[src/rtl/op_mem.sv]
// Output-peripheral memory on the LSU bus: LED/7-seg/LCD registers with
// byte/half/word stores, 1-cycle registered readback and a multiplexed 7-seg scanner.
module op_mem #(
    parameter int SCAN_DIV   = 50000,
    parameter int NUM_DIGITS = 8
) (
    input  logic                    i_clk,
    input  logic                    i_rst,
    input  logic                    i_lsu_wren,
    input  logic [31:0]             i_lsu_addr,
    input  logic [31:0]             i_st_data,
    input  logic [3:0]              i_num_byte,
    output logic [31:0]             o_op_data,
    output logic                    o_misalign,
    output logic [31:0]             o_io_ledr,
    output logic [31:0]             o_io_ledg,
    output logic [7*NUM_DIGITS-1:0] o_io_hex,
    output logic [31:0]             o_io_lcd,
    output logic [NUM_DIGITS-1:0]   o_seg_an,
    output logic [6:0]              o_seg_cat
);

    localparam int              DIV_W   = (SCAN_DIV > 1) ? $clog2(SCAN_DIV) : 1;
    localparam int              DIG_W   = $clog2(NUM_DIGITS);
    localparam logic [DIV_W-1:0] DIV_MAX = DIV_W'(SCAN_DIV - 1);

    localparam logic [3:0] IDX_LEDR   = 4'h0;
    localparam logic [3:0] IDX_LEDG   = 4'h4;
    localparam logic [3:0] IDX_HEX_LO = 4'h8;
    localparam logic [3:0] IDX_HEX_HI = 4'h9;
    localparam logic [3:0] IDX_LCD    = 4'hC;

    logic [31:0]           ledr_q, ledr_d, ledg_q, ledg_d;
    logic [31:0]           hex_lo_q, hex_lo_d, hex_hi_q, hex_hi_d;
    logic [31:0]           lcd_q, lcd_d, op_data_q, op_data_d;
    logic                  misalign_q, misalign_d;
    logic [DIV_W-1:0]      div_cnt_q, div_cnt_d;
    logic [DIG_W-1:0]      dig_q, dig_d;
    logic [NUM_DIGITS-1:0] seg_an_q, seg_an_d;
    logic [6:0]            seg_cat_q, seg_cat_d;

    logic        region_hit, wr_en, misalign_det, div_wrap;
    logic [3:0]  word_idx, lane_en;
    logic [31:0] wr_data;
    logic [63:0] hex_all;
    logic        unused_addr;

    // Upper address bits are deliberately don't-care (aliased region).
    assign unused_addr = ^i_lsu_addr[31:16];

    function automatic logic [31:0] merge_lanes(input logic [31:0] old_val,
                                                input logic [31:0] new_val,
                                                input logic [3:0]  en);
        logic [31:0] merged;
        for (int b = 0; b < 4; b++)
            merged[8*b +: 8] = en[b] ? new_val[8*b +: 8] : old_val[8*b +: 8];
        return merged;
    endfunction

    // Store decode: replicate the right-aligned data across lanes, then pick lanes.
    always_comb begin
        // NOTE: every always_comb output gets a default first so no path infers a latch.
        lane_en      = 4'b0000;
        wr_data      = i_st_data;
        misalign_det = 1'b0;
        region_hit   = (i_lsu_addr[15:6] == 10'b0111_0000_00);
        word_idx     = i_lsu_addr[5:2];
        case (i_num_byte)
            4'b0001: begin
                wr_data = {4{i_st_data[7:0]}};
                lane_en = 4'b0001 << i_lsu_addr[1:0];
            end
            4'b0011: begin
                wr_data = {2{i_st_data[15:0]}};
                if (i_lsu_addr[0]) misalign_det = 1'b1;
                else               lane_en = i_lsu_addr[1] ? 4'b1100 : 4'b0011;
            end
            4'b1111: begin
                if (i_lsu_addr[1:0] != 2'b00) misalign_det = 1'b1;
                else                          lane_en = 4'b1111;
            end
            default: ;
        endcase
        wr_en = i_lsu_wren && region_hit;
    end

    always_comb begin
        ledr_d     = ledr_q;
        ledg_d     = ledg_q;
        hex_lo_d   = hex_lo_q;
        hex_hi_d   = hex_hi_q;
        lcd_d      = lcd_q;
        misalign_d = wr_en && misalign_det;
        if (wr_en) begin
            case (word_idx)
                IDX_LEDR:   ledr_d   = merge_lanes(ledr_q,   wr_data, lane_en);
                IDX_LEDG:   ledg_d   = merge_lanes(ledg_q,   wr_data, lane_en);
                IDX_HEX_LO: hex_lo_d = merge_lanes(hex_lo_q, wr_data, lane_en);
                IDX_HEX_HI: hex_hi_d = merge_lanes(hex_hi_q, wr_data, lane_en);
                IDX_LCD:    lcd_d    = merge_lanes(lcd_q,    wr_data, lane_en);
                default: ;
            endcase
        end

        // Readback uses the pre-store register values.
        op_data_d = 32'h0;
        if (region_hit) begin
            case (word_idx)
                IDX_LEDR:   op_data_d = ledr_q;
                IDX_LEDG:   op_data_d = ledg_q;
                IDX_HEX_LO: op_data_d = hex_lo_q;
                IDX_HEX_HI: op_data_d = hex_hi_q;
                IDX_LCD:    op_data_d = lcd_q;
                default: ;
            endcase
        end
    end

    // Scanner: anode and cathode both derive from dig_d so they change on the same edge.
    always_comb begin
        hex_all   = {hex_hi_q, hex_lo_q};
        div_wrap  = (div_cnt_q == DIV_MAX);
        div_cnt_d = div_wrap ? '0 : div_cnt_q + 1'b1;
        dig_d     = div_wrap ? dig_q + 1'b1 : dig_q;
        seg_an_d  = ~(NUM_DIGITS'(1) << dig_d);
        seg_cat_d = hex_all[8*dig_d +: 7];
        o_io_hex  = '0;
        for (int k = 0; k < NUM_DIGITS; k++)
            o_io_hex[7*k +: 7] = hex_all[8*k +: 7];
    end

    always_ff @(posedge i_clk) begin
        // NOTE: sequential state uses non-blocking assignments so all flops update together.
        if (!i_rst) begin
            ledr_q     <= '0;
            ledg_q     <= '0;
            hex_lo_q   <= '0;
            hex_hi_q   <= '0;
            lcd_q      <= '0;
            op_data_q  <= '0;
            misalign_q <= 1'b0;
            div_cnt_q  <= '0;
            dig_q      <= '0;
            seg_an_q   <= {{(NUM_DIGITS-1){1'b1}}, 1'b0};
            seg_cat_q  <= '0;
        end else begin
            ledr_q     <= ledr_d;
            ledg_q     <= ledg_d;
            hex_lo_q   <= hex_lo_d;
            hex_hi_q   <= hex_hi_d;
            lcd_q      <= lcd_d;
            op_data_q  <= op_data_d;
            misalign_q <= misalign_d;
            div_cnt_q  <= div_cnt_d;
            dig_q      <= dig_d;
            seg_an_q   <= seg_an_d;
            seg_cat_q  <= seg_cat_d;
        end
    end

    assign o_io_ledr  = ledr_q;
    assign o_io_ledg  = ledg_q;
    assign o_io_lcd   = lcd_q;
    assign o_op_data  = op_data_q;
    assign o_misalign = misalign_q;
    assign o_seg_an   = seg_an_q;
    assign o_seg_cat  = seg_cat_q;

endmodule

[config.mk]
export PLATFORM = ihp-sg13g2
export DESIGN_NAME = op_mem
export DESIGN_NICKNAME = d
export VERILOG_FILES = /design/src/rtl/op_mem.sv
export SDC_FILE = /design/constraint.sdc
export NUM_CORES = 1
export LEC_CHECK = 0
export BUFFER_PORTS_ARGS = -buffer_cell sg13g2_buf_2
export CAP_MARGIN = 10
export CORE_UTILIZATION = 60
export DETAILED_ROUTE_END_ITERATION = 12
export PLACE_DENSITY = 0.86
export SYNTH_ARGS = -nofsm -noshare
export SYNTH_HDL_FRONTEND = slang
export SYNTH_SLANG_ARGS = --single-unit
[constraint.sdc]
create_clock -name i_clk -period 2.95 [get_ports i_clk]
set_input_delay 0 -clock i_clk [delete_from_list [all_inputs] [get_ports i_clk]]
set_output_delay 0 -clock i_clk [all_outputs]
set_load 0.02 [all_outputs]
# After elaboration in Yosys (flattened, before gate mapping)
# Index checks and enable logic that the tools add are counted.
# word_totals
register_bits	227
input_bits	71
elab_cells	78
# op_classes
addsub	2
eq_ne	9
shifts	3
muxes	10
n_bitwise	2
reduce_logical	26
# op_table
operator	count
case mux 32 bit (5 select lines)	1
case mux 32 bit (2 select lines)	1
indexed part select 64 x 7 -> 7 bit	1
AND reduction 3 bit	20
adder 16 x 1 -> 16 bit, second input constant	1
equality test 16 bit, second input constant	1
equality test 4 bit, second input constant	4
2-to-1 mux 4 bit	3
case mux 4 bit (3 select lines)	1
equality test 10 x 9 -> 1 bit, second input constant	1
inverter 8 bit	1
<< shifter 1 x 3 -> 8 bit, first input constant	1
equality test 4 x 1 -> 1 bit, second input constant	1
equality test 4 x 2 -> 1 bit, second input constant	1
equality test 4 x 3 -> 1 bit, second input constant	1
logical NOT 4 bit	1
<< shifter 1 x 2 -> 4 bit, first input constant	1
adder 3 x 1 -> 3 bit, second input constant	1
2-to-1 mux 3 bit	1
logical AND 1 bit	2
2-to-1 mux 1 bit	2
case mux 1 bit (2 select lines)	1
AND reduction 2 bit	1
nonzero test 2 bit	1
2 further kinds	2

# Depth between registers and ports, before layout
# Gate-level depths: netlist of the first run.
# logic_depth
depth_word	4
mapped_depth	10
depth_no_buf	6

# Least setup slack after synthesis of the first run
# OpenSTA, ideal clock, no wires.
# synth_path
path_kind	register to register
start	register div_cnt_q[0]
end	register div_cnt_q[15]
setup_time_ps	124
arrival_time_ps	1349
required_time_ps	2826
path_slack_ps	1477
path_stages_with_launch	11
path_buffers	4
period_less_slack_ps	1473
cell_sequence	dfrbpq_1 -> buf_8 -> and4_1 -> buf_8 -> and4_1 -> buf_2 -> and4_1 -> buf_2 -> nand4_1 -> or3_1 -> a21oi_2
# synth_between
elab_chain_len	2
elab_cells_between_ends	3
classes_between	add/sub: 1; eq/ne: 1; reduce/logical: 1
# synth_rtl
item	line	text
start, declared	37	logic [DIV_W-1:0] div_cnt_q, div_cnt_d;
start signal, assigned	154	div_cnt_q <= div_cnt_d;
branches (longest 2 deep; another with adder 16 x 1 -> 16 bit)	--	
# Parallel ways; which one is timed is not known.
# A chain may end at the register's enable or synchronous reset.

# Worst setup path in the final report of the first run
# layout_path
start	register div_cnt_q[13]
end	register seg_cat_q[4] (netlist: o_seg_cat[4])
# layout_between
elab_chain_len	3
# layout_rtl
item	line	text
equality test 16 bit	122	div_wrap = (div_cnt_q == DIV_MAX);
2-to-1 mux 3 bit	124	dig_d = div_wrap ? dig_q + 1'b1 : dig_q;
indexed part select 64 x 7 -> 7 bit	126	seg_cat_d = hex_all[8*dig_d +: 7];
end signal, assigned	157	seg_cat_q <= seg_cat_d;
end, declared	40	logic [6:0] seg_cat_q, seg_cat_d;
# Every way passes these cells.

==> impl_metrics.py, run 1 <==
metrics = {
    "floorplan": {
        "dieHeight_um": 225,
        "start_util_pct": 61.7,
        "core_area_um2": 35000,
        "n_tap_cell": 0,
        "die_w_um": 225,
        "rows": 49,
        "die_area_um2": 50500,
        "pin_count": 271,
    },
    "power": {
        "peakVddDrop_mv": 3.56,
        "p_leak_nw": 690,
        "power_density_nw_per_um2": 267,
    },
    "synthesis": {
        "yosysTopAreaCellShare_pct": 51.5,
        "synthesis.area_um2": 21600,
        "synth_flop_cell": "dfrbpq_1",
        "ys_seq_area_share_pct": 51.5,
        "synth_common_cells": "dfrbpq_1, a21oi_1, buf_1, nor2_1, nor3_1",
        "yosys_warnings": 1,
        "synth_cells": 1286,
        "yosysMostFrequentCell": "dfrbpq_1",
        "synth-seq-cells": 227,
        "synth_area_per_cell_um2": 16.8,
        "ys_top_cells_by_area": "dfrbpq_1, a21oi_1, mux2_1, buf_1, nor3_1",
        "ys_types": 35,
        "yosys.area.top_type": "dfrbpq_1",
    },
    "timing": {
        "max_freq_mhz": 500,
        "setup_viol": 0,
        "min_period_ns": 2.00,
        "fin_ws_ns": 0.952,
        "skew_ns": 0.00567,
        "relSlewSlack_pct": 72.8,
        "drv_fanout": 0,
        "rsz0062_at_grt": "false",
        "report.final.slew_viol_count": 0,
        "tightest_slew_ns": 0.682,
        "finalSetupTns_ns": 0,
        "min_period_over_period_pct": 67.7,
        "hold_viol": 0,
    },
    "place": {
        "gp_congestion": 0.592,
        "dpl-instance-area_um2": 24900,
        "port_buffers": 254,
        "post-dp-hpwl_um": 43000,
        "dp.cells": 1703,
        "dpl_worst_slack_ns": 0.951,
    },
    "clock_network": {
        "cts_made_buffers": 38,
        "cts_tree": "done",
        "clock-sinks": 227,
        "clockRootBuffer": "buf_8",
        "clock_path_buffers": 3,
        "cts_setup_buffers": 0,
        "clock_latency_ns": 0.29,
        "ctsHtreeMaxLevel": 3,
        "clk_pin_slew_ns": 0.03,
    },
    "detailed_routing": {
        "vias_per_cell": 6.31,
        "wl_per_cell_um": 31.5,
        "num_vias": 11100,
        "drt_iter0_markers": 981,
        "routed_wl_um": 55400,
        "drt_pass1_iterations": 5,
        "antenna_left": 0,
        "drc": 0,
    },
    "finish": {
        "syn_to_final_growth_pct": 24.2,
        "antenna-diode-count": 0,
        "utilization_pct": 76.6,
        "drive_gt1_share_pct": 17.9,
        "fin_nets": 1826,
        "post-route-cell-area_um2": 26800,
        "stdcell_count": 1757,
    },
    "setup_path": {
        "cp.arrival_ns": 2.15,
        "critPathMaxFanout": 7,
        "cp-start-kind": "flip-flop",
        "reg2regPathDepth": 8,
        "end_kind": "flip-flop",
        "worst-setup-path-type": "flip-flop to flip-flop",
        "critical_path_required_ns": 3.11,
    },
    "worst_hold_path": {
        "hold_depth": 4,
        "min-delay-path-class": "primary input to flip-flop",
    },
    "global_route": {
        "grt_pass1_vias": 10700,
        "globalRouteTotalUtil_pct": 14.1,
        "antenna_found_initial": 0,
        "grt_pass1_wl_um": 81700,
        "overflow": 0,
        "grt_max_degree": 9,
    },
    "run_status": {
        "outcome": "finished clean",
    },
    "run": {
        "drv_cap": 0,
    },
}
-- cells by family (layout without fill, tap and decap cells) --
group	count (synthesis)	count (layout)	share of synthesized area [%]
buffers and inverters	190	435	7.12
xor gates and xnor gates	18	18	1.21
AOI/OAI and AO/OA	286	286	13.7
DFF	227	227	51.5
and+or+nand+nor	488	488	20.1
other	1	227	0.0336
muxes	76	76	6.38
-- layout by cell type, fill, tap and decap left out, drive strengths merged, types with 9 or more instances in the layout --
| master | instances |
|---|---|
| nand3b | 9 |
| dfrbpq | 227 |
| a22oi | 50 |
| nor2b | 9 |
| o21ai | 27 |
| xor2 | 10 |
| tiehi | 227 |
| nor2 | 115 |
| nor3 | 105 |
| and2 | 97 |
| buf | 414 |
| a221oi | 48 |
| nor4 | 18 |
| a21oi | 161 |
| dlygate4sd3 | 12 |
| nand3 | 10 |
| inv | 9 |
| nand2b | 31 |
| nand2 | 62 |
| mux2 | 76 |
-- through the flow --
step | power (W) | hold WS [ns]
finish | 0.00715 | 0.0728
global route | 0.00729 | 0.0561
detailed placement | 0.00439 | 0.223
floorplan | 0.00431 | 0.0968
CTS | 0.00714 | 0.00673
global placement | 0.00438 | 0.219
-- layout make-up --
class | instances | area [µm²]
clock buffer | 42 | 1710
fill | 1460 | 8200
multi-input combinational | 868 | 8940
timing repair buffer | 384 | 3360
sequential | 227 | 11100
tie | 227 | 1650
inverter | 9 | 49.0
-- report_power, final --
group / switching, W / internal, W
Combinational: 0.000153 / 0.0000614
Sequential: 0.00000263 / 0.00416
Clock: 0.000928 / 0.00185
Total: 0.00108 / 0.00607
-- worst max-delay path, stage by stage (launching register included) --
cell      delay, ns
dfrbpq_1       0.22
nor4_1         0.24
nand4_1        0.36
o21ai_1        0.29
o21ai_1        0.16
buf_1          0.16
buf_1          0.15
a22oi_1        0.17
a22oi_1        0.13
-- registers in the layout, summed over array words and instances, names as in the netlist --
signal      flops
o_seg_cat       7
hex_lo_q       32
o_seg_an        8
hex_hi_q       32
o_io_lcd       32
o_io_ledg      32
o_op_data      32
div_cnt_q      16
dig_q           3
o_io_ledr      32
o_misalign      1
-- per-layer routing --
metal	track usage [%]	part of all wire (%)	wire, µm	vias up
Metal3	22.0	44	24400	582
Metal2	34.9	49	27100	5110
Metal1	-	-	-	5365
Metal4	1.12	6.7	3710	32
Metal5	0.0410	0.43	241	-
-- path summary, 6_finish.rpt --
kind / start / slack, ns / to
setup / recovery: div_cnt_q[13] / 0.95 / o_seg_cat[4]
hold / removal: i_st_data[25] / 0.07 / o_io_ledr[25]
setup reg to reg: div_cnt_q[13] / 0.95 / o_seg_cat[4]
hold reg to reg: hex_hi_q[23] / 0.29 / hex_hi_q[23]
-- repair_timing --
action / in CTS / in global routing
hold buffers: 11 / 1
gates resized for setup: 0 / 0
endpoints found under the hold margin: 29 / 2
No activity file was read; power rests on OpenSTA's default activity.
==> run 2: changes to the inputs <==
Settings changed: CORE_UTILIZATION 60 to 50, PLACE_DENSITY 0.86 to 0.76.
Clock period 2.95 ns to 1.7 ns, I/O delays scaled along.
==> run 2 against run 1 <==
  * Design area increased by 1.1%
  * Sequential power is 74% higher
  * Clock skew increased by 0.0031 ns
  * First-iteration DRC count decreased by 6.3%
  * Clock-buffer cell count stayed put
  * Utilization down 13 points
  * Routed wire length grew 4.6%
  * Critical path type unchanged
  * Critical endpoint is now o_seg_cat[1]
  * Largest cell class unchanged
==> impl_metrics.py, run 2 (synthesized netlist as in run 1, its figures left out) <==
metrics = {
    "setup_path": {
        "crit_top_cell": "nor4_1",
        "cp-start-kind": "flip-flop",
        "worst-setup-path-type": "flip-flop to flip-flop",
        "cp.arrival_ns": 1.77,
        "critPathMaxFanout": 6,
        "critical_path_required_ns": 1.86,
        "slowest_delay_ns": 0.29,
        "end_kind": "flip-flop",
        "cp_cell_sequence": "nor4_1, nand4_1, buf_1, nor4_2, nor4_1, a221oi_1, a21oi_1",
        "cp_slowest_cell": "nor4_2",
    },
    "power": {
        "p_leak_nw": 1110,
        "finalPower_w": 0.0124,
        "power_density_nw_per_um2": 459,
        "peakVddDrop_mv": 5.39,
    },
    "finish": {
        "syn_to_final_growth_pct": 25.5,
        "drive_gt1_share_pct": 18.4,
        "fillers": 2149,
        "post-route-cell-area_um2": 27100,
        "fin_nets": 1854,
        "antenna-diode-count": 0,
        "final_cell_mix": "buf_2, dfrbpq_1, tiehi",
        "final_common_cell": "buf_2",
    },
    "global_route": {
        "overflow": 0,
        "grt_pass1_wl_um": 84100,
        "antenna_found_initial": 0,
        "grt_pass1_vias": 10800,
        "grt_max_degree": 9,
        "globalRouteTotalUtil_pct": 12.8,
    },
    "run_status": {
        "outcome": "finished clean",
    },
    "timing": {
        "finalSetupTns_ns": 0,
        "setup_viol": 0,
        "rsz0062_at_grt": "false",
        "tightest_slew_ns": 0.602,
        "hold_viol": 0,
        "drv_fanout": 0,
        "report.final.slew_viol_count": 0,
        "skew_ns": 0.00880,
        "relSlewSlack_pct": 76.0,
        "max_freq_mhz": 621,
        "min_period_ns": 1.61,
        "min_period_over_period_pct": 94.7,
    },
    "clock_network": {
        "clk_pin_slew_ns": 0.02,
        "clock_path_buffers": 3,
        "clock-sinks": 227,
        "ctsHtreeMaxLevel": 3,
        "cts_made_buffers": 38,
        "clockRootBuffer": "buf_8",
        "clock_latency_ns": 0.30,
        "cts_tree": "done",
    },
    "floorplan": {
        "start_util_pct": 51.1,
        "n_tap_cell": 0,
        "die_w_um": 243,
        "pin_count": 271,
        "die_area_um2": 59000,
        "core_area_um2": 42300,
        "dieHeight_um": 243,
        "rows": 54,
    },
    "place": {
        "port_buffers": 254,
        "post-dp-hpwl_um": 46300,
        "gp_congestion": 0.607,
        "dpl-instance-area_um2": 25200,
    },
    "detailed_routing": {
        "num_vias": 11000,
        "drt_iter0_markers": 919,
        "drc": 0,
        "drt_pass1_iterations": 5,
        "routed_wl_um": 58000,
        "vias_per_cell": 6.15,
        "wl_per_cell_um": 32.5,
        "antenna_left": 0,
    },
    "run": {
        "drv_cap": 0,
    },
    "worst_hold_path": {
        "min-delay-path-class": "primary input to flip-flop",
    },
}
==> run 2: report_power, final <==
part | internal, W | switching, W
Sequential | 0.00722 | 0.00000469
Clock | 0.00320 | 0.00164
Combinational | 0.000111 | 0.000273
Total | 0.0105 | 0.00192
==> run 2: final timing paths <==
check	start	end	slack, ns	depth (start not counted)
setup reg to reg	div_cnt_q[13]	o_seg_cat[1]	0.09	7
hold / removal	i_rst	o_io_ledr[31]	0.04	3
setup / recovery	div_cnt_q[13]	o_seg_cat[1]	0.09	7
hold reg to reg	hex_hi_q[23]	hex_hi_q[23]	0.30	2
==> run 2: routing by layer <==
metal / GRT usage, % / vias up / share of wire (%) / routed length (µm)
Metal1: - / 5428 / - / -
Metal2: 31.3 / 5042 / 50 / 28800
Metal3: 19.9 / 499 / 44 / 25300
Metal4: 1.07 / 4 / 6.6 / 3850
Metal5: 0 / - / 0.010 / 6
==> run 2: area by class of cell <==
type                            count  area, µm²  area share [%]
Sequential cell                   227      11100            41.0
Clock buffer                       42       1710            6.30
Timing Repair Buffer              412       3640            13.4
Multi-Input combinational cell    868       8940            33.0
Tie cell                          227       1650            6.08
Inverter                            9       49.0           0.181
==> run 2: timing repair <==
action,CTS,global route
hold endpoints to repair,33,0
hold buffers,11,0
resized for setup,0,1
endpoints found under the setup margin,0,7
setup buffers,0,3
==> run 2: worst max-delay path: cells and delay by family, from the launching register on <==
| family | cells | cell delay [ns] |
|---|---|---|
| AND/OR/NAND/NOR | 4 | 0.91 |
| flip-flops | 1 | 0.21 |
| AO/OA/AOI/OAI | 2 | 0.20 |
| buffers and inverters | 1 | 0.15 |
==> run 2: stage by stage <==
step                      setup WS (ns)  utilization [%]  instances  hold WS, ns
after floorplan                   0.227                -       1512       0.0968
after global placement            0.123             59.5       1729        0.195
after detailed placement         0.0541             59.5       1729        0.194
after CTS                        0.0460             64.0       1782      0.00396
after global routing            0.00269             64.1       1785       0.0274
final                            0.0903             64.1       1785       0.0359
==> run 3: changes to the inputs <==
Settings changed: ABC_AREA set to 1.
Clock period 1.7 ns to 1.4 ns, I/O delays scaled along.
==> run 3 against run 2 <==
  * The run now ends with setup timing unresolved
  * Synthesized area down 3.7%
  * First-iteration DRC count fell by 2.8%
  * Sequential cell count stayed put
==> impl_metrics.py, run 3 <==
metrics = {
    "run_status": {
        "outcome": "finished with violations",
        "violations": "setup timing",
    },
    "timing": {
        "rsz0062_at_grt": "true",
        "hold_viol": 0,
        "fin_ws_ns": -0.179,
        "skew_ns": 0.00821,
        "setup_viol": 16,
        "report.final.slew_viol_count": 0,
        "relSlewSlack_pct": 80.4,
        "min_period_over_period_pct": 113,
        "finalSetupTns_ns": -1.32,
        "drv_fanout": 0,
        "min_period_ns": 1.58,
        "max_freq_mhz": 633,
        "tightest_slew_ns": 0.493,
    },
    "detailed_routing": {
        "wl_per_cell_um": 28.6,
        "antenna_left": 0,
        "num_vias": 11400,
        "drc": 0,
        "drt_iter0_markers": 893,
        "vias_per_cell": 5.79,
        "drt_pass1_iterations": 5,
        "routed_wl_um": 56500,
    },
    "global_route": {
        "metal2_usage_pct": 32.7,
        "top_usage_layer": "Metal2",
        "grt_use_metal4_pct": 0.467,
        "globalRouteTotalUtil_pct": 12.8,
        "metal3_usage_pct": 19.4,
        "overflow": 0,
        "antenna_found_initial": 0,
        "grt_pass1_wl_um": 83500,
        "grt_max_degree": 9,
        "grt_pass1_vias": 11300,
    },
    "setup_path": {
        "r2r_setup_slack_ns": -0.18,
        "cp.arrival_ns": 1.75,
        "critical_path_required_ns": 1.57,
        "critPathMaxFanout": 7,
        "cp-start-kind": "flip-flop",
        "end_kind": "flip-flop",
        "worst-setup-path-type": "flip-flop to flip-flop",
    },
    "power": {
        "comb_power_share_pct": 3.4,
        "p_int_w": 0.0128,
        "peakVddDrop_mv": 12.1,
        "power_density_nw_per_um2": 547,
        "p_sw_share_pct": 15.3,
        "pwr-share-seq_pct": 57.9,
        "net-switching-power_w": 0.00232,
        "clockPowerShare_pct": 38.7,
        "p_leak_nw": 981,
    },
    "finish": {
        "fin_nets": 2046,
        "utilization_pct": 68.0,
        "final_cell_mix": "buf_2, tiehi, dfrbpq_1",
        "antenna-diode-count": 0,
        "final_common_cell": "buf_2",
        "syn_to_final_growth_pct": 33.1,
        "drive_gt1_share_pct": 23.6,
    },
    "place": {
        "gp_congestion": 0.576,
        "port_buffers": 254,
        "dpl_worst_slack_ns": -0.104,
        "post-dp-hpwl_um": 45200,
    },
    "synthesis": {
        "yosysMostFrequentCell": "dfrbpq_1",
        "synth_cells": 1381,
        "synth-seq-cells": 227,
        "yosys.area.top_type": "dfrbpq_1",
        "ys_top_cells_by_area": "dfrbpq_1, a21oi_1, nor2_1, nand2_1, buf_1",
        "ys_seq_area_share_pct": 53.4,
        "synthesis.area_um2": 20800,
        "ys_types": 30,
        "yosys_warnings": 1,
        "synth_area_per_cell_um2": 15.1,
        "synth_flop_cell": "dfrbpq_1",
        "synth_common_cells": "dfrbpq_1, nor2_1, a21oi_1, nand2_1, inv_1",
        "yosysTopAreaCellShare_pct": 53.4,
    },
    "floorplan": {
        "dieHeight_um": 239,
        "die_w_um": 239,
        "pin_count": 271,
        "rows": 53,
        "n_tap_cell": 0,
        "start_util_pct": 51.0,
        "die_area_um2": 57100,
        "core_area_um2": 40800,
    },
    "run": {
        "drv_cap": 0,
    },
    "clock_network": {
        "cts_tree": "done",
        "clk_pin_slew_ns": 0.02,
        "clock-sinks": 227,
        "cts_made_buffers": 38,
        "clock_path_buffers": 3,
        "clockRootBuffer": "buf_8",
        "clock_latency_ns": 0.29,
        "ctsHtreeMaxLevel": 3,
    },
    "worst_hold_path": {
        "min-delay-path-class": "primary input to flip-flop",
    },
}
[run 3: cell types whose count changed after synthesis, sizes merged, moves of 27 or more]
cell / delta
mux2: -76
nand2: +92
nor2: +65
nand3: +44
nand2b: -27
o21ai: +65
inv: +126
and2: -94
nor2b: +54
nor3: -38
[run 3: area by class of cell]
type | count | area (µm²)
clock buffers | 42 | 1710
inverters | 135 | 758
repair buffers | 484 | 4620
multi-input cells | 862 | 7850
flip-flops and latches | 227 | 11100
fillers | 2053 | 13100
tie cells | 227 | 1650
[run 3: power by group through the flow]
stage / Clock, W / Combinational, W / Sequential (W)
3_3_place_gp: 0 / 0.000473 / 0.00884
4_1_cts: 0.00587 / 0.000499 / 0.00877
3_5_place_dp: 0 / 0.000480 / 0.00884
2_1_floorplan: 0 / 0.000274 / 0.00884
6_report: 0.00586 / 0.000522 / 0.00877
5_1_grt: 0.00613 / 0.000572 / 0.00876
[run 3: routing by layer]
metal	part of all wire, %	routed length (µm)
Metal5	0.051	29
Metal3	43	24200
Metal2	51	29000
Metal4	5.8	3280
[run 3: final timing paths]
path | start | endpoint | cells after the start
worst max-delay path | div_cnt_q[10] | o_seg_cat[1] | 15
worst min-delay path | i_lsu_addr[0] | o_misalign | 4
worst max register to register | div_cnt_q[10] | o_seg_cat[1] | 15
worst min register to register | hex_hi_q[23] | hex_hi_q[23] | 2
[run 3: logic make-up (layout without fill, tap and decap cells)]
logic type | count (synthesis) | in the layout | synth area share, %
flip-flops | 227 | 227 | 53.4
XOR/XNOR | 2 | 2 | 0.139
buffers and inverters | 291 | 661 | 9.63
other | 1 | 227 | 0.0349
AND/OR/NAND/NOR | 532 | 532 | 21.1
AO/OA/AOI/OAI | 328 | 328 | 15.6
[run 3: metrics by stage]
stage	hold WS, ns	instance area, µm²	total power [W]	instances
final	0.0677	27700	0.0151	1977
after global placement	0.213	25500	0.00931	1909
after global routing	0.104	27700	0.0155	1977
after floorplan	0.149	22500	0.00911	1607
after detailed placement	0.223	25500	0.00932	1910
after CTS	0.0544	27400	0.0151	1966
[run 3: worst max-delay path: stages (launching register included)]
cell and delay, ns:
dfrbpq_2 0.19, nor2_2 0.08, inv_2 0.04, nor2_2 0.06
nand3_1 0.13, nor2_2 0.12, nand3_1 0.16, nand2_2 0.11
nand2b_2 0.13, buf_8 0.12, buf_2 0.08, nor2_2 0.05
nor2_1 0.06, nand2_1 0.04, nand2_1 0.04, nor2b_1 0.05
[run 3: timing repair]
item | 4_1_cts | 5_1_grt
pin swaps | 14 | 11
hold buffers | 8 | 0
setup endpoints to repair | 18 | 24
endpoints found under the hold margin | 35 | 0
gates resized for setup | 20 | 38
cloned | 0 | 0
setup buffers | 6 | 11
